### src/rtl/darkmem_pkg.sv
// rtl/darkmem_pkg.sv - shared types, constants and byte-merge helper for darklatmem
package darkmem_pkg;

  typedef enum logic [1:0] {
    IDLE  = 2'd0,
    BUSY  = 2'd1,
    DRAIN = 2'd2
  } state_t;

  localparam logic [31:0] ERR_DATA  = 32'hDEADBEEF;
  localparam logic [15:0] LFSR_SEED = 16'hACE1;
  // Right-shifting Fibonacci form: bits 0,2,3,5 are taps 16,14,13,11.
  localparam logic [15:0] LFSR_TAPS = 16'h002D;

  function automatic logic [31:0] merge_be(input logic [31:0] old_w,
                                           input logic [31:0] new_w,
                                           input logic [3:0]  be);
    logic [31:0] r;
    r = old_w;
    for (int b = 0; b < 4; b++) begin
      if (be[b]) r[8*b +: 8] = new_w[8*b +: 8];
    end
    return r;
  endfunction

endpackage

### src/rtl/darklatmem_if.sv
// rtl/darklatmem_if.sv - PAB request / MEM completion handshake bundle
interface darklatmem_if;
  logic        PAB_VALID;
  logic        PAB_RD;
  logic        PAB_WR;
  logic [31:0] PAB_ADDR;
  logic [31:0] PAB_DATA;
  logic [3:0]  PAB_BE;
  logic        MEM_READY;
  logic        MEM_VALID;
  logic [31:0] MEM_DATA;
  logic        MEM_ERR;

  modport master (
    output PAB_VALID, PAB_RD, PAB_WR, PAB_ADDR, PAB_DATA, PAB_BE,
    input  MEM_READY, MEM_VALID, MEM_DATA, MEM_ERR
  );

  modport slave (
    input  PAB_VALID, PAB_RD, PAB_WR, PAB_ADDR, PAB_DATA, PAB_BE,
    output MEM_READY, MEM_VALID, MEM_DATA, MEM_ERR
  );
endinterface

### src/rtl/darklfsr16.sv
// rtl/darklfsr16.sv - 16-bit Fibonacci LFSR, advances only when EN is high
module darklfsr16
  import darkmem_pkg::*;
(
  input  logic        XCLK,
  input  logic        XRES,
  input  logic        EN,
  output logic [15:0] Q
);

  logic [15:0] q_q, q_d;
  logic        fb;

  always_comb begin
    fb  = ^(q_q & LFSR_TAPS);
    q_d = EN ? {fb, q_q[15:1]} : q_q;
  end

  always_ff @(posedge XCLK) begin
    if (XRES) q_q <= LFSR_SEED;
    else      q_q <= q_d;
  end

  assign Q = q_q;

endmodule

### src/rtl/darklatmem.sv
// rtl/darklatmem.sv - fake-latency word RAM with IO register, error flag and completion counter
module darklatmem
  import darkmem_pkg::*;
#(
  parameter int DEPTH    = 16,
  parameter int LATENCY  = 15,
  parameter int LAT_MODE = 0,
  parameter int JITTER_W = 2,
  parameter int NLEDS    = 4
) (
  input  logic             XCLK,
  input  logic             XRES,
  darklatmem_if.slave      bus,
  output logic [NLEDS-1:0] LEDS,
  output logic [31:0]      REQ_CNT
);

  localparam int AW = $clog2(DEPTH);
  localparam int CW = 9;

  state_t        state_q, state_d;
  logic [CW-1:0] cnt_q, cnt_d;
  logic [31:2]   addr_q, addr_d;
  logic [31:0]   wdata_q, wdata_d;
  logic [3:0]    be_q, be_d;
  logic          rd_q, rd_d, wr_q, wr_d;
  logic          ready_q, ready_d, valid_q, valid_d, err_q, err_d;
  logic [31:0]   rdata_q, rdata_d, ioreg_q, ioreg_d, req_cnt_q, req_cnt_d;
  logic [31:0]   ram_q [DEPTH];

  logic          ram_we, lfsr_en, is_io, is_oor, unused_bits;
  logic [15:0]   lfsr_q;
  logic [AW-1:0] idx;
  logic [CW-1:0] load_cnt;

  darklfsr16 u_lfsr (.XCLK(XCLK), .XRES(XRES), .EN(lfsr_en), .Q(lfsr_q));

  assign idx         = addr_q[AW+1:2];
  assign is_io       = addr_q[31];
  assign is_oor      = !addr_q[31] && (addr_q[30:AW+2] != '0);
  assign load_cnt    = (LAT_MODE == 1) ? CW'(LATENCY) + CW'(lfsr_q[JITTER_W-1:0]) : CW'(LATENCY);
  assign unused_bits = ^{bus.PAB_ADDR[1:0], lfsr_q};

  always_comb begin
    state_d   = state_q;
    cnt_d     = cnt_q;
    addr_d    = addr_q;
    wdata_d   = wdata_q;
    be_d      = be_q;
    rd_d      = rd_q;
    wr_d      = wr_q;
    rdata_d   = rdata_q;
    ioreg_d   = ioreg_q;
    req_cnt_d = req_cnt_q;
    valid_d   = 1'b0;
    err_d     = 1'b0;
    lfsr_en   = 1'b0;
    ram_we    = 1'b0;
    case (state_q)
      IDLE: begin
        if (bus.PAB_VALID && (bus.PAB_RD || bus.PAB_WR)) begin
          addr_d  = bus.PAB_ADDR[31:2];
          wdata_d = bus.PAB_DATA;
          be_d    = bus.PAB_BE;
          rd_d    = bus.PAB_RD;
          wr_d    = bus.PAB_WR;
          cnt_d   = load_cnt;
          lfsr_en = 1'b1;
          state_d = BUSY;
        end
      end
      BUSY: begin
        if (cnt_q != '0) begin
          cnt_d = cnt_q - CW'(1);
        end else begin
          // Read samples the old word; a combined RD+WR returns pre-write data.
          if (rd_q) rdata_d = is_oor ? ERR_DATA : (is_io ? ioreg_q : ram_q[idx]);
          if (wr_q && is_io) ioreg_d = merge_be(ioreg_q, wdata_q, be_q);
          ram_we    = wr_q && !is_io && !is_oor;
          valid_d   = 1'b1;
          err_d     = is_oor;
          req_cnt_d = req_cnt_q + 32'd1;
          state_d   = DRAIN;
        end
      end
      DRAIN: begin
        if (!bus.PAB_VALID) state_d = IDLE;
      end
      default: state_d = IDLE;
    endcase
  end

  assign ready_d = (state_d == IDLE);

  always_ff @(posedge XCLK) begin
    if (XRES) begin
      state_q   <= IDLE;
      cnt_q     <= '0;
      addr_q    <= '0;
      wdata_q   <= '0;
      be_q      <= '0;
      rd_q      <= 1'b0;
      wr_q      <= 1'b0;
      ready_q   <= 1'b1;
      valid_q   <= 1'b0;
      err_q     <= 1'b0;
      rdata_q   <= '0;
      ioreg_q   <= '0;
      req_cnt_q <= '0;
    end else begin
      state_q   <= state_d;
      cnt_q     <= cnt_d;
      addr_q    <= addr_d;
      wdata_q   <= wdata_d;
      be_q      <= be_d;
      rd_q      <= rd_d;
      wr_q      <= wr_d;
      ready_q   <= ready_d;
      valid_q   <= valid_d;
      err_q     <= err_d;
      rdata_q   <= rdata_d;
      ioreg_q   <= ioreg_d;
      req_cnt_q <= req_cnt_d;
    end
  end

  // RAM has no reset; the XRES gate keeps an aborted request from writing.
  always_ff @(posedge XCLK) begin
    if (!XRES && ram_we) ram_q[idx] <= merge_be(ram_q[idx], wdata_q, be_q);
  end

  assign bus.MEM_READY = ready_q;
  assign bus.MEM_VALID = valid_q;
  assign bus.MEM_DATA  = rdata_q;
  assign bus.MEM_ERR   = err_q;
  assign LEDS          = ioreg_q[NLEDS-1:0];
  assign REQ_CNT       = req_cnt_q;

endmodule

### src/flat_wrapper.sv
// flat-port wrapper written by rule: the top's interface ports become plain ports
module darklatmem_flat import darkmem_pkg::*;
#(
  parameter int DEPTH    = 16,
  parameter int LATENCY  = 15,
  parameter int LAT_MODE = 0,
  parameter int JITTER_W = 2,
  parameter int NLEDS    = 4
)
  (XCLK, XRES, LEDS, REQ_CNT, bus_PAB_VALID, bus_PAB_RD, bus_PAB_WR, bus_PAB_ADDR, bus_PAB_DATA, bus_PAB_BE, bus_MEM_READY, bus_MEM_VALID, bus_MEM_DATA, bus_MEM_ERR);
  darklatmem_if bus_i ();
  input  logic XCLK;
  input  logic XRES;
  output logic [NLEDS-1:0] LEDS;
  output logic [31:0] REQ_CNT;
  input wire logic [$bits(bus_i.PAB_VALID)-1:0] bus_PAB_VALID;
  input wire logic [$bits(bus_i.PAB_RD)-1:0] bus_PAB_RD;
  input wire logic [$bits(bus_i.PAB_WR)-1:0] bus_PAB_WR;
  input wire logic [$bits(bus_i.PAB_ADDR)-1:0] bus_PAB_ADDR;
  input wire logic [$bits(bus_i.PAB_DATA)-1:0] bus_PAB_DATA;
  input wire logic [$bits(bus_i.PAB_BE)-1:0] bus_PAB_BE;
  output wire logic [$bits(bus_i.MEM_READY)-1:0] bus_MEM_READY;
  output wire logic [$bits(bus_i.MEM_VALID)-1:0] bus_MEM_VALID;
  output wire logic [$bits(bus_i.MEM_DATA)-1:0] bus_MEM_DATA;
  output wire logic [$bits(bus_i.MEM_ERR)-1:0] bus_MEM_ERR;
  assign bus_i.PAB_VALID = bus_PAB_VALID;
  assign bus_i.PAB_RD = bus_PAB_RD;
  assign bus_i.PAB_WR = bus_PAB_WR;
  assign bus_i.PAB_ADDR = bus_PAB_ADDR;
  assign bus_i.PAB_DATA = bus_PAB_DATA;
  assign bus_i.PAB_BE = bus_PAB_BE;
  assign bus_MEM_READY = bus_i.MEM_READY;
  assign bus_MEM_VALID = bus_i.MEM_VALID;
  assign bus_MEM_DATA = bus_i.MEM_DATA;
  assign bus_MEM_ERR = bus_i.MEM_ERR;
  darklatmem #(.DEPTH(DEPTH), .LATENCY(LATENCY), .LAT_MODE(LAT_MODE), .JITTER_W(JITTER_W), .NLEDS(NLEDS)) u_core (.XCLK(XCLK), .XRES(XRES), .bus(bus_i), .LEDS(LEDS), .REQ_CNT(REQ_CNT));
endmodule
### config.mk
export PLATFORM = ihp-sg13g2
export DESIGN_NAME = darklatmem_flat
export DESIGN_NICKNAME = d
export VERILOG_FILES = /design/src/rtl/darkmem_pkg.sv /design/src/rtl/darklatmem_if.sv /design/src/rtl/darklfsr16.sv /design/src/rtl/darklatmem.sv /design/src/flat_wrapper.sv
export SDC_FILE = /design/constraint.sdc
export NUM_CORES = 1
export LEC_CHECK = 0
export BUFFER_PORTS_ARGS = -buffer_cell sg13g2_buf_2
export CAP_MARGIN = 15
export CORE_UTILIZATION = 50
export CTS_CLUSTER_DIAMETER = 40
export DETAILED_ROUTE_END_ITERATION = 8
export PLACE_DENSITY = 0.69
export SYNTH_ARGS = -nofsm -noshare
export SYNTH_HDL_FRONTEND = slang
export SYNTH_SLANG_ARGS = --single-unit
### constraint.sdc
create_clock -name XCLK -period 1.99 [get_ports XCLK]
set_input_delay 0.0995 -clock XCLK [delete_from_list [all_inputs] [get_ports XCLK]]
set_output_delay 0.0995 -clock XCLK [all_outputs]
set_load 0.05 [all_outputs]
### Word-level counts from Yosys, hierarchy flattened

Memories as Yosys holds them, arrays and structs flattened. A register that Yosys moved wholly into a read port is not among the register bits.
Index checks and enable logic that the tools add are counted.
W data, S select, Z words.

| word-level totals | value |
|---|---|
| bits in writable memories | 512 |
| memories kept | 1 |
| output and inout bits | 71 |
| register bits after elaboration | 178 |
| word-level logic and storage cells | 74 |
| input bits | 73 |

| cells by class | value |
|---|---|
| add/sub/neg operators | 2 |
| equal/unequal tests | 4 |
| multiplexer cells | 24 |
| bitwise logic cells | 2 |
| reductions and logical operators | 25 |

Memories:

| name | depth | width | read ports | clocked after Yosys merged registers in | write ports | RTL line | RTL |
|---|---|---|---|---|---|---|---|
| u_core.ram_q | 16 | 32 | 1 | 1 | 1 | darklatmem.sv:29 | `logic [31:0] ram_q [DEPTH];` |

Operators with widths:

| kind | number |
|---|---|
| $mux W32 | 2 |
| $mux W8 | 8 |
| $add A32 B1 Y32 const B | 1 |
| $reduce_bool A25 Y1 | 1 |
| $mux W9 | 2 |
| $pmux W9 S2 | 1 |
| $reduce_and A4 Y1 | 4 |
| $reduce_bool A9 Y1 | 1 |
| $sub A9 B1 Y9 const B | 1 |
| $mux W4 | 2 |
| $logic_and A1 B1 Y1 | 6 |
| $mux W2 | 3 |
| $pmux W2 S3 | 1 |
| $reduce_and A3 Y1 | 2 |
| $mux W1 | 5 |
| $logic_not A2 Y1 | 2 |
| $ne A2 B1 Y1 const B | 2 |
| $reduce_and A2 Y1 | 2 |
| $logic_not A1 Y1 | 3 |
| $reduce_or A3 Y1 | 1 |
| $eq A2 B1 Y1 const B | 1 |
| $eq A2 B2 Y1 const B | 1 |
| $not A1 Y1 | 2 |
| $reduce_bool A2 Y1 | 1 |
| other kinds (2) | 2 |

### Longest topological paths before layout

Gate-level depths: netlist of run 1.

| depth | value |
|---|---|
| depth after elaboration | 9 |
| depth in mapped cells | 12 |
| depth with buffers taken out | 5 |

### Worst setup path after synthesis of run 1

OpenSTA, ideal clock, no wires.

| path | value |
|---|---|
| path kind | register -> register |
| start point | reg u_core.state_q[0] |
| end point | mem u_core.ram_q[2][10] |
| cell stages (with the launch flop) | 13 |
| arrival time | 1.495 ns |
| setup time | 0.122 ns |
| period minus slack after synthesis | 1.617 ns |
| path buffers | 7 |
| required time | 1.868 ns |
| slack | 0.373 ns |
| path through | dfrbpq_1 buf_2 nor2b_1 buf_4 nand4_1 buf_4 nor4_2 buf_8 buf_16 and4_1 buf_8 buf_16 mux2_1 |

| between the ends | value |
|---|---|
| longest elaborated chain between the ends | 5 |

RTL lines:

| item | RTL line | RTL |
|---|---|---|
| start: declaration | darklatmem.sv:21 | `state_t state_q, state_d;` |
| start signal: assignment | darklatmem.sv:111 | `state_q <= state_d;` |
| $eq A2 B1 Y1 | darklatmem.sv:59 | `case (state_q)` |
| $mux W1 | darklatmem.sv:59 |  |
| $logic_and A1 B1 Y1 | darklatmem.sv:129 | `if (!XRES && ram_we) ram_q[idx] <= merge_be(ram_q[idx], wdata_q, be_q);` |
| $mux W1 | darklatmem.sv:129 |  |
| $mux W1 (not written as such) | darklatmem.sv:129 |  |
| end: declaration | darklatmem.sv:29 |  |

Every way passes these cells.

### Worst setup path in the final report of run 1

| path | value |
|---|---|
| start point | reg u_core.addr_q[18] (netlist bit) |
| end point | mem u_core.ram_q[2][14] |

| between the ends | value |
|---|---|
| longest elaborated chain between the ends | 9 |

RTL lines:

| item | RTL line | RTL |
|---|---|---|
| start: declaration | darklatmem.sv:23 | `logic [31:2] addr_q, addr_d;` |
| start signal: assignment | darklatmem.sv:113 | `addr_q <= addr_d;` |
| $reduce_bool A25 Y1 | darklatmem.sv:40 | `assign is_oor = !addr_q[31] && (addr_q[30:AW+2] != '0);` |
| $logic_and A1 B1 Y1 | darklatmem.sv:40 |  |
| $logic_not A1 Y1 | darklatmem.sv:79 | `ram_we = wr_q && !is_io && !is_oor;` |
| $logic_and A1 B1 Y1 | darklatmem.sv:79 |  |
| $mux W1 | darklatmem.sv:73 | `if (cnt_q != '0) begin` |
| $mux W1 | darklatmem.sv:59 |  |
| $logic_and A1 B1 Y1 | darklatmem.sv:129 |  |
| $mux W1 | darklatmem.sv:129 |  |
| $mux W1 (not written as such) | darklatmem.sv:129 |  |

Every way passes these cells.

==> tab_implementation.tex, run 1 <==
\begin{tabular}{lr}
\hline
Metric & Value \\
\hline
\multicolumn{2}{l}{\textbf{Global routing}} \\
Combined global-route utilization of all metal layers & 0.109 \\
GR Util Metal2 & 0.269 \\
Gr busiest metal & Metal2 \\
Grt Metal4 use & 0.00282 \\
Initial antenna violation count & 0 \\
First-pass GRT wire length & 182000 um \\
Via count of the first global-routing pass & 23000 \\
Metal3 Usage GRT & 0.174 \\
Total overflow reported by the global router & 0 \\
Pin count of the biggest net entering global routing & 17 \\
\multicolumn{2}{l}{\textbf{Final layout}} \\
Final std cells w/o fill & 3681 \\
Util after Layout & 0.657 \\
Post-route cell area & 77000 um\^{}2 \\
Relative area change from synthesis to final layout & 29.5\% \\
Number of nets in the finished design & 3672 \\
Fraction of layout instances using a drive strength above 1 & 0.157 \\
Number of antenna repair diodes & 0 \\
\multicolumn{2}{l}{\textbf{Power}} \\
Pleak & 3170 nW \\
Power, Total & 40.8 mW \\
Power Dens Cells & 530 nW/um\^{}2 \\
Worst vdd ir & 11900 uV \\
\multicolumn{2}{l}{\textbf{Timing}} \\
Final Setup Violations & 0 \\
Final hold violation count & 0 \\
Setup WS post-layout & 81.2 ps \\
Summed negative setup slack over all endpoints & 0 ps \\
Number of max-slew violations in the final report & 0 \\
Setup repair after global routing missed its margin & no \\
Final Critical Period & 1910 ps \\
Period utilisation layout & 0.959 \\
Relative slew margins & 0.759 \\
Pins over their fanout limit & 1 \\
Worst hold slack & 256 ps \\
Worst clock skew & 16.2 ps \\
Transition time at the pin with the least slew margin & 605 ps \\
Max Freq & 0.524 GHz \\
\multicolumn{2}{l}{\textbf{Synthesis}} \\
Netlist area before placement & 59400 um\^{}2 \\
Share of the yosys chip area belonging to registers & 0.572 \\
Synth Register Bits & 694 \\
Syn\_area\_per\_cell & 24.5 um\^{}2 \\
Cell variety after synth & 34 \\
Syn. warnings & 1 \\
Instance count of the mapped netlist & 2423 \\
Top FF cell, synth & dfrbpq\_1 \\
\multicolumn{2}{l}{\textbf{Setup path}} \\
Kind of cell adding the most delay to the critical path & buffers and inverters \\
Chain of cells forming the critical path & nor3\_1 > nand4\_1 > buf\_2 > nor4\_2 > buf\_2 > buf\_1 > and4\_1 > buf\_4 > buf\_2 > mux2\_1 \\
Top fanout value on the critical path & 5 \\
Worst-case reg-to-reg path depth & 10 \\
Worst stage delay on the critical path & 240 ps \\
Worst reg2reg endpoint & u\_core.ram\_q[2][14] \\
Arrival time of the worst setup path & 2180 ps \\
Crit path kind & register to register \\
Worst reg-to-reg setup slack & 80 ps \\
Cell with the biggest individual delay on the critical path & nor3\_1 \\
Worst path buffer plus inverter count & 5 \\
Nature of the critical path endpoint & register \\
Startpoint class of the critical path & register \\
Most used cell along the critical path & buf\_2 \\
Origin of the critical flop-to-flop path & u\_core.addr\_q[18] \\
Required time of the critical path & 2270 ps \\
\multicolumn{2}{l}{\textbf{Placement}} \\
Count of buffers from port buffering & 141 \\
Sum of net half-perimeters after detailed placement & 88300 um \\
Dpl cell area & 66400 um\^{}2 \\
Cells after DPL & 3343 \\
Placer Congestion & 0.510 \\
Worst-case setup slack after placement & 10.7 ps \\
\multicolumn{2}{l}{\textbf{Hold path}} \\
Type of the tightest min-delay check & primary input to register \\
Hold wc startpoint & bus\_PAB\_ADDR[9] \\
Hold Path End & u\_core.addr\_q[9] \\
Cell depth of the worst min-delay path & 4 \\
\multicolumn{2}{l}{\textbf{Detailed routing}} \\
Detailed Route WL & 122000 um \\
Drt initial violations & 1104 \\
Vias after detailed routing & 21800 \\
TritonRoute pass-1 iters & 4 \\
Number of DRC violations after detailed routing & 0 \\
Wire per inst & 33.2 um \\
Drt via density & 5.91 \\
ANT nets after route & 0 \\
\multicolumn{2}{l}{\textbf{Clocking}} \\
Clock latency reported for the late side of the worst-skew pair & 410 ps \\
Post-CTS clock slew at the launch and capture registers of the worst setup and hold paths & 20 ps \\
Sink count of the clock tree & 694 \\
Number of H-tree levels & 5 \\
Clock buffer count from CTS & 180 \\
Deepest clock path buffer count & 4 \\
Clock tree from TritonCTS & built \\
CTS Root Buffer Type & buf\_16 \\
\multicolumn{2}{l}{\textbf{Die}} \\
Die outline area & 144000 um\^{}2 \\
Top-level port count & 144 \\
Num tapcells & 0 \\
Height of the die & 380 um \\
Floorplan core area & 117000 um\^{}2 \\
Row count & 90 \\
Die width & 380 um \\
Initial core utilization & 0.508 \\
\multicolumn{2}{l}{\textbf{Flow run}} \\
Number of maximum-capacitance violations & 0 \\
\multicolumn{2}{l}{\textbf{Outcome}} \\
Outcome & complete, but fails checks \\
Failing checks & fanout limit \\
\hline
\end{tabular}
==> worst reg2reg max path, stage by stage, from the launching register on <==
cell,delay [ps]
dfrbpq_1,170
nor3_1,240
nand4_1,150
buf_2,120
nor4_2,90
buf_2,140
buf_1,130
and4_1,200
buf_4,170
buf_2,170
mux2_1,190
==> sequential cells by signal, summed over array words and instances (netlist names), 2 cells and up, named ones only <==
register and count:
u_core.cnt_q 9, u_core.REQ_CNT 32, u_core.addr_q 30, u_core.state_q 2, u_core.be_q 4, u_core.bus.MEM_DATA 32
u_core.ram_q 512, u_core.wdata_q 32, u_core.ioreg_q 32
==> cell usage in the layout, fill, tap and decap left out, drive strengths merged, types with 16 or more instances in the layout <==
cell type / n
a21oi: 100
a22oi: 66
and2: 38
buf: 717
dfrbpq: 694
dlygate4sd3: 70
inv: 75
mux2: 582
mux4: 128
nand2: 232
nand3: 28
nand4: 22
nor2: 65
nor2b: 18
nor3: 16
o21ai: 66
tiehi: 694
==> worst max-delay path by stage <==
stage	slack [ps]	start	to	cells past startpoint
2_1_floorplan	370	u_core.state_q[0]	u_core.ram_q[2][10]	12
5_1_grt	6	u_core.state_q[0]	u_core.ram_q[2][17]	10
3_5_place_dp	10	u_core.addr_q[25]	u_core.ram_q[2][26]	8
3_3_place_gp	20	u_core.addr_q[25]	u_core.ram_q[9][25]	8
4_1_cts	1	register	u_core.ram_q[0][11]	9
6_report	80	u_core.addr_q[18]	u_core.ram_q[2][14]	10
==> cells in the mapped netlist, types with 11 or more instances <==
library cell,instances,share of area
dfrbpq_1,694,0.57
mux2_1,582,0.18
nand2_1,232,0.028
mux4_1,128,0.082
buf_1,125,0.015
a21oi_1,100,0.015
buf_2,78,0.012
a22oi_1,66,0.012
o21ai_1,66,0.010
nor2_1,65,0.0079
and2_1,38,0.0058
buf_8,37,0.015
buf_4,33,0.0081
nand3_1,28,0.0043
nand4_1,22,0.0040
nor2b_1,18,0.0027
and4_1,15,0.0037
inv_1,14,0.0013
nor3_1,13,0.0020
nor4_1,11,0.0020
==> metal layers <==
layer / vias to the layer above / wire length [um]
Metal1: 11100 / -
Metal2: 10200 / 65500
Metal3: 440 / 53600
Metal4: 0 / 3220
Metal5: - / 0
==> area by class of cell <==
| type | count | area, um^2 |
|---|---|---|
| Clock inverter | 61 | 437 |
| Tie cell | 694 | 5040 |
| Fill cell | 5056 | 40100 |
| Clock buffer | 203 | 8860 |
| Inverter | 14 | 76.2 |
| Timing Repair Buffer | 584 | 6570 |
| Multi-Input combinational cell | 1431 | 22000 |
| Sequential cell | 694 | 34000 |
==> where the power goes <==
| group | switching [mW] | internal [mW] | total (mW) |
|---|---|---|---|
| clock network | 5.59 | 14.4 | 20.0 |
| logic | 0.845 | 0.766 | 1.61 |
| registers | 0.0875 | 19.1 | 19.2 |
| total | 6.53 | 34.2 | 40.8 |
==> kinds of logic after synthesis <==
| group | synth area share |
|---|---|
| buf+inv | 0.0588 |
| compound gates | 0.0381 |
| simple gates | 0.0685 |
| flops | 0.572 |
| xor+xnor | 0.00269 |
| other cells | 0.000122 |
| mux | 0.260 |
==> repair_timing <==
| action | CTS | global route |
|---|---|---|
| setup endpoints to repair | 40 | 475 |
| hold endpoints to repair | 76 | 0 |
| gates resized for setup | 0 | 19 |
| hold buffers | 70 | 0 |
| setup buffers | 2 | 2 |
| pin swaps | 1 | 1 |
(Power assumes the default switching activity.)
==> run 2, diff against run 1 <==
ABC_AREA = 1   (was default)
ABC_CLOCK_PERIOD_IN_PS = 1990   (was default)
CORE_UTILIZATION = 35   (was 50)
PLACE_DENSITY = default   (was 0.69)
==> tab_implementation.tex, run 2 <==
\begin{tabular}{lr}
\hline
Metric & Value \\
\hline
\multicolumn{2}{l}{\textbf{Setup path}} \\
Worst-case reg-to-reg path depth & 21 (+11) \\
Startpoint class of the critical path & register \\
Most used cell along the critical path & nor3\_2 \\
Worst reg-to-reg setup slack & -50 ps (-140 ps) \\
Worst reg2reg endpoint & u\_core.REQ\_CNT[21] \\
Cell with the biggest individual delay on the critical path & dfrbpq\_2 \\
Required time of the critical path & 2270 ps (about the same) \\
Worst path buffer plus inverter count & 3 (-2) \\
Kind of cell adding the most delay to the critical path & simple AND/OR/NAND/NOR gates \\
Origin of the critical flop-to-flop path & u\_core.cnt\_q[1] \\
Top fanout value on the critical path & 3 (-2) \\
Nature of the critical path endpoint & register \\
Chain of cells forming the critical path & inv\_8 > nand3\_1 > nor2\_2 > nand2b\_2 > nor2\_2 > nand2b\_2 > nor2\_2 > nand2b\_2 > nor2\_2 > buf\_8 > nand2\_2 > nor3\_2 > and2\_2 > nand2\_2 > nor3\_2 > nand2\_2 > nor3\_2 > nand2\_2 > buf\_1 > nor3\_2 > nor3\_2 \\
Crit path kind & register to register \\
Worst stage delay on the critical path & 200 ps (-40 ps) \\
Arrival time of the worst setup path & 2330 ps (+150 ps) \\
\multicolumn{2}{l}{\textbf{Global routing}} \\
Via count of the first global-routing pass & 28700 (+25\%) \\
Combined global-route utilization of all metal layers & 0.0866 (-0.0228) \\
Gr busiest metal & Metal2 \\
First-pass GRT wire length & 208000 um (+14\%) \\
GR Util Metal2 & 0.201 (-0.0685) \\
Grt Metal4 use & 0.00166 (-0.00116) \\
Metal3 Usage GRT & 0.148 (-0.0258) \\
Pin count of the biggest net entering global routing & 17 (unchanged) \\
Total overflow reported by the global router & 0 (unchanged) \\
Initial antenna violation count & 0 (unchanged) \\
\multicolumn{2}{l}{\textbf{Synthesis}} \\
Instance count of the mapped netlist & 3584 (+48\%) \\
Share of the synthesized area in compound gates (AO/OA/AOI/OAI) & 0.132 (+0.0943) \\
Syn\_area\_per\_cell & 17.0 um\^{}2 (-31\%) \\
Netlist area before placement & 61100 um\^{}2 (+2.7\%) \\
Top cells by area, synth & dfrbpq\_1, mux2\_1, o21ai\_1 \\
Post-synth top area cell & dfrbpq\_1 \\
Share of the yosys chip area belonging to registers & 0.557 (-0.0153) \\
Synthesized-area fraction occupied by and/or/nand/nor cells & 0.135 (+0.0662) \\
Top FF cell, synth & dfrbpq\_1 \\
Leading post-synthesis cells by instance count & dfrbpq\_1, o21ai\_1, nand2\_1, inv\_1, a21oi\_1 \\
Syn. warnings & 1 (unchanged) \\
Cell with the most instances after synthesis & dfrbpq\_1 \\
Largest family of logic cells by synthesized area & simple AND/OR/NAND/NOR gates \\
Area share of the largest cell type after synthesis & 0.557 (-0.0153) \\
Multiplexer share of the synthesized area & 0.0838 (-0.176) \\
Xor-xnor portion of the synthesized cell area & 0.00143 (-0.00126) \\
Cell variety after synth & 36 (+5.9\%) \\
Synth Register Bits & 694 (unchanged) \\
\multicolumn{2}{l}{\textbf{Final layout}} \\
Register ranked first by flip-flop count & u\_core.ram\_q \\
Number of nets in the finished design & 5115 (+39\%) \\
Final std cells w/o fill & 5140 (+40\%) \\
Fillcell total & 9192 (+82\%) \\
Number of flip-flops in the largest register & 512 (unchanged) \\
Commonest cells after routing, fill and taps aside & tiehi, dfrbpq\_1, o21ai\_1 \\
Flip-flop and latch area & 34000 um\^{}2 (about the same) \\
Fraction of layout instances using a drive strength above 1 & 0.201 (+0.0441) \\
Area taken by multi-input logic gates & 22300 um\^{}2 (+1.5\%) \\
Relative area change from synthesis to final layout & 44.4\% \\
Commonest non-fill, non-tap cell in the layout & tiehi \\
\multicolumn{2}{l}{\textbf{Detailed routing}} \\
Number of DRC violations after detailed routing & 0 (unchanged) \\
Detailed Route WL & 144000 um (+17\%) \\
Drt initial violations & 1614 (+46\%) \\
Drt via density & 5.56 (-6.0\%) \\
TritonRoute pass-1 iters & 4 (unchanged) \\
ANT nets after route & 0 (unchanged) \\
Wire per inst & 27.9 um (-16\%) \\
Vias after detailed routing & 28600 (+31\%) \\
\multicolumn{2}{l}{\textbf{Timing}} \\
Final Setup Violations & 20 (+20) \\
Summed negative setup slack over all endpoints & -310 ps (-310 ps) \\
Worst clock skew & 17.0 ps (+0.823 ps) \\
Final Critical Period & 2040 ps (+135 ps) \\
Relative slew margins & 0.694 (-0.0646) \\
Setup repair after global routing missed its margin & yes \\
Max Freq & 0.489 GHz (-6.6\%) \\
Pins over their fanout limit & 1 (unchanged) \\
Transition time at the pin with the least slew margin & 767 ps (+162 ps) \\
Final hold violation count & 0 (unchanged) \\
Period utilisation layout & 1.03 (+0.0678) \\
Setup WS post-layout & -53.8 ps (-135 ps) \\
Number of max-slew violations in the final report & 0 (unchanged) \\
\multicolumn{2}{l}{\textbf{Power}} \\
Pleak & 6200 nW (+96\%) \\
Power Dens Cells & 500 nW/um\^{}2 (-5.6\%) \\
Worst vdd ir & 10700 uV (-10\%) \\
\multicolumn{2}{l}{\textbf{Die}} \\
Row count & 110 (+22\%) \\
Height of the die & 453 um (+19\%) \\
Floorplan core area & 173000 um\^{}2 (+48\%) \\
Num tapcells & 0 (unchanged) \\
Die width & 453 um (+19\%) \\
Top-level port count & 144 (unchanged) \\
Die outline area & 205000 um\^{}2 (+42\%) \\
Initial core utilization & 0.352 (-0.156) \\
\multicolumn{2}{l}{\textbf{Placement}} \\
Sum of net half-perimeters after detailed placement & 104000 um (+18\%) \\
Cells after DPL & 4688 (+40\%) \\
Count of buffers from port buffering & 141 (unchanged) \\
Placer Congestion & 0.516 (+1.2\%) \\
\multicolumn{2}{l}{\textbf{Outcome}} \\
Outcome & complete, but fails checks \\
Failing checks & fanout limit, setup timing \\
\multicolumn{2}{l}{\textbf{Clocking}} \\
Sink count of the clock tree & 694 (unchanged) \\
Clock tree from TritonCTS & built \\
Clock buffer count from CTS & 184 (+2.2\%) \\
Number of H-tree levels & 5 (unchanged) \\
CTS Root Buffer Type & buf\_16 \\
Post-CTS clock slew at the launch and capture registers of the worst setup and hold paths & 20 ps (about the same) \\
Clock latency reported for the late side of the worst-skew pair & 420 ps (about the same) \\
Deepest clock path buffer count & 4 (unchanged) \\
\multicolumn{2}{l}{\textbf{Flow run}} \\
Number of maximum-capacitance violations & 0 (unchanged) \\
\multicolumn{2}{l}{\textbf{Hold path}} \\
Hold Path End & u\_core.addr\_q[24] \\
Type of the tightest min-delay check & primary input to register \\
Cell depth of the worst min-delay path & 4 (unchanged) \\
Hold wc startpoint & bus\_PAB\_ADDR[24] \\
\hline
\end{tabular}
[run 2: cell types whose count changed after synthesis, sizes merged, moves of 16 or more]
cell / before / now
mux4: 128 / 0
inv: 14 / 358
mux2: 582 / 282
nor3: 16 / 36
nand3: 28 / 292
buf: 283 / 341
nand4: 22 / 6
nand2b: 2 / 21
a22oi: 66 / 20
nand2: 232 / 550
a21oi: 100 / 305
o21ai: 66 / 557
[run 2: how the worst max path moves through the flow]
stage / endpoint / startpoint / slack (ps) / depth (start not counted)
2_1_floorplan: u_core.ram_q[10][10] / u_core.cnt_q[1] / 0.5 / 21
3_3_place_gp: u_core.ram_q[12][23] / u_core.cnt_q[1] / -140 / 18
3_5_place_dp: u_core.ram_q[12][23] / u_core.cnt_q[1] / -150 / 18
4_1_cts: u_core.ram_q[6][30] / u_core.cnt_q[1] / 2 / 21
5_1_grt: u_core.ram_q[1][22] / u_core.cnt_q[1] / -200 / 21
6_report: u_core.REQ_CNT[21] / u_core.cnt_q[1] / -50 / 21
[run 2: cells by family after synthesis]
logic type             after synthesis
AO/OA/AOI/OAI                      885
XOR/XNOR                             6
buffers and inverters              699
flip-flops                         694
multiplexers                       282
other                                1
AND/OR/NAND/NOR                   1017
[run 2: final cells by class]
type                    count  share of cell area
tie cells                 694              0.0571
repair buffers            920               0.166
multi-input cells        2190               0.253
clock inverters            58             0.00498
inverters                 358              0.0225
diodes                      1           0.0000617
flip-flops and latches    694               0.386
clock buffers             225               0.110
[run 2: what timing repair did]
| item | CTS | global route |
|---|---|---|
| hold endpoints to repair | 77 | 0 |
| gates resized for setup | 20 | 459 |
| setup endpoints to repair | 495 | 508 |
| hold buffers | 72 | 0 |
| pin swaps | 3 | 23 |
| setup buffers | 4 | 98 |
[run 2: layer usage]
layer   vias up  routed length [um]
Metal5        -                 640
Metal4       13                5120
Metal3      726               64100
Metal2    13000               73600
Metal1    14800                   -
[run 2: report_power, final]
group          switching, mW  internal (mW)  total [mW]
registers             0.0662           18.5        18.6
logic                   2.42           1.40        3.82
clock network           5.92           15.8        21.7
total                   8.40           35.7        44.1
[run 2: worst reg2reg max path, stage by stage, from the launching register on]
cell      delay (ps)
dfrbpq_2         200
inv_8             20
nand3_1          100
nor2_2            80
nand2b_2          60
nor2_2            60
nand2b_2          60
nor2_2            80
nand2b_2          60
nor2_2           110
buf_8            110
nand2_2           50
nor3_2           100
and2_2           140
nand2_2           60
nor3_2           110
nand2_2           80
nor3_2           100
nand2_2           90
buf_1             90
nor3_2           100
nor3_2            60
[run 2: through the flow]
step	hold slack (ps)	util	setup WS (ps)	power (mW)	instance area, um^2
5_1_grt	200	0.508	-201	45.1	88200
2_1_floorplan	211	-	0.520	20.4	66100
6_report	280	0.508	-53.8	44.1	88200
3_5_place_dp	277	0.415	-148	22.2	72000
4_1_cts	160	0.481	1.64	43.9	83500
3_3_place_gp	279	0.415	-143	22.2	72000
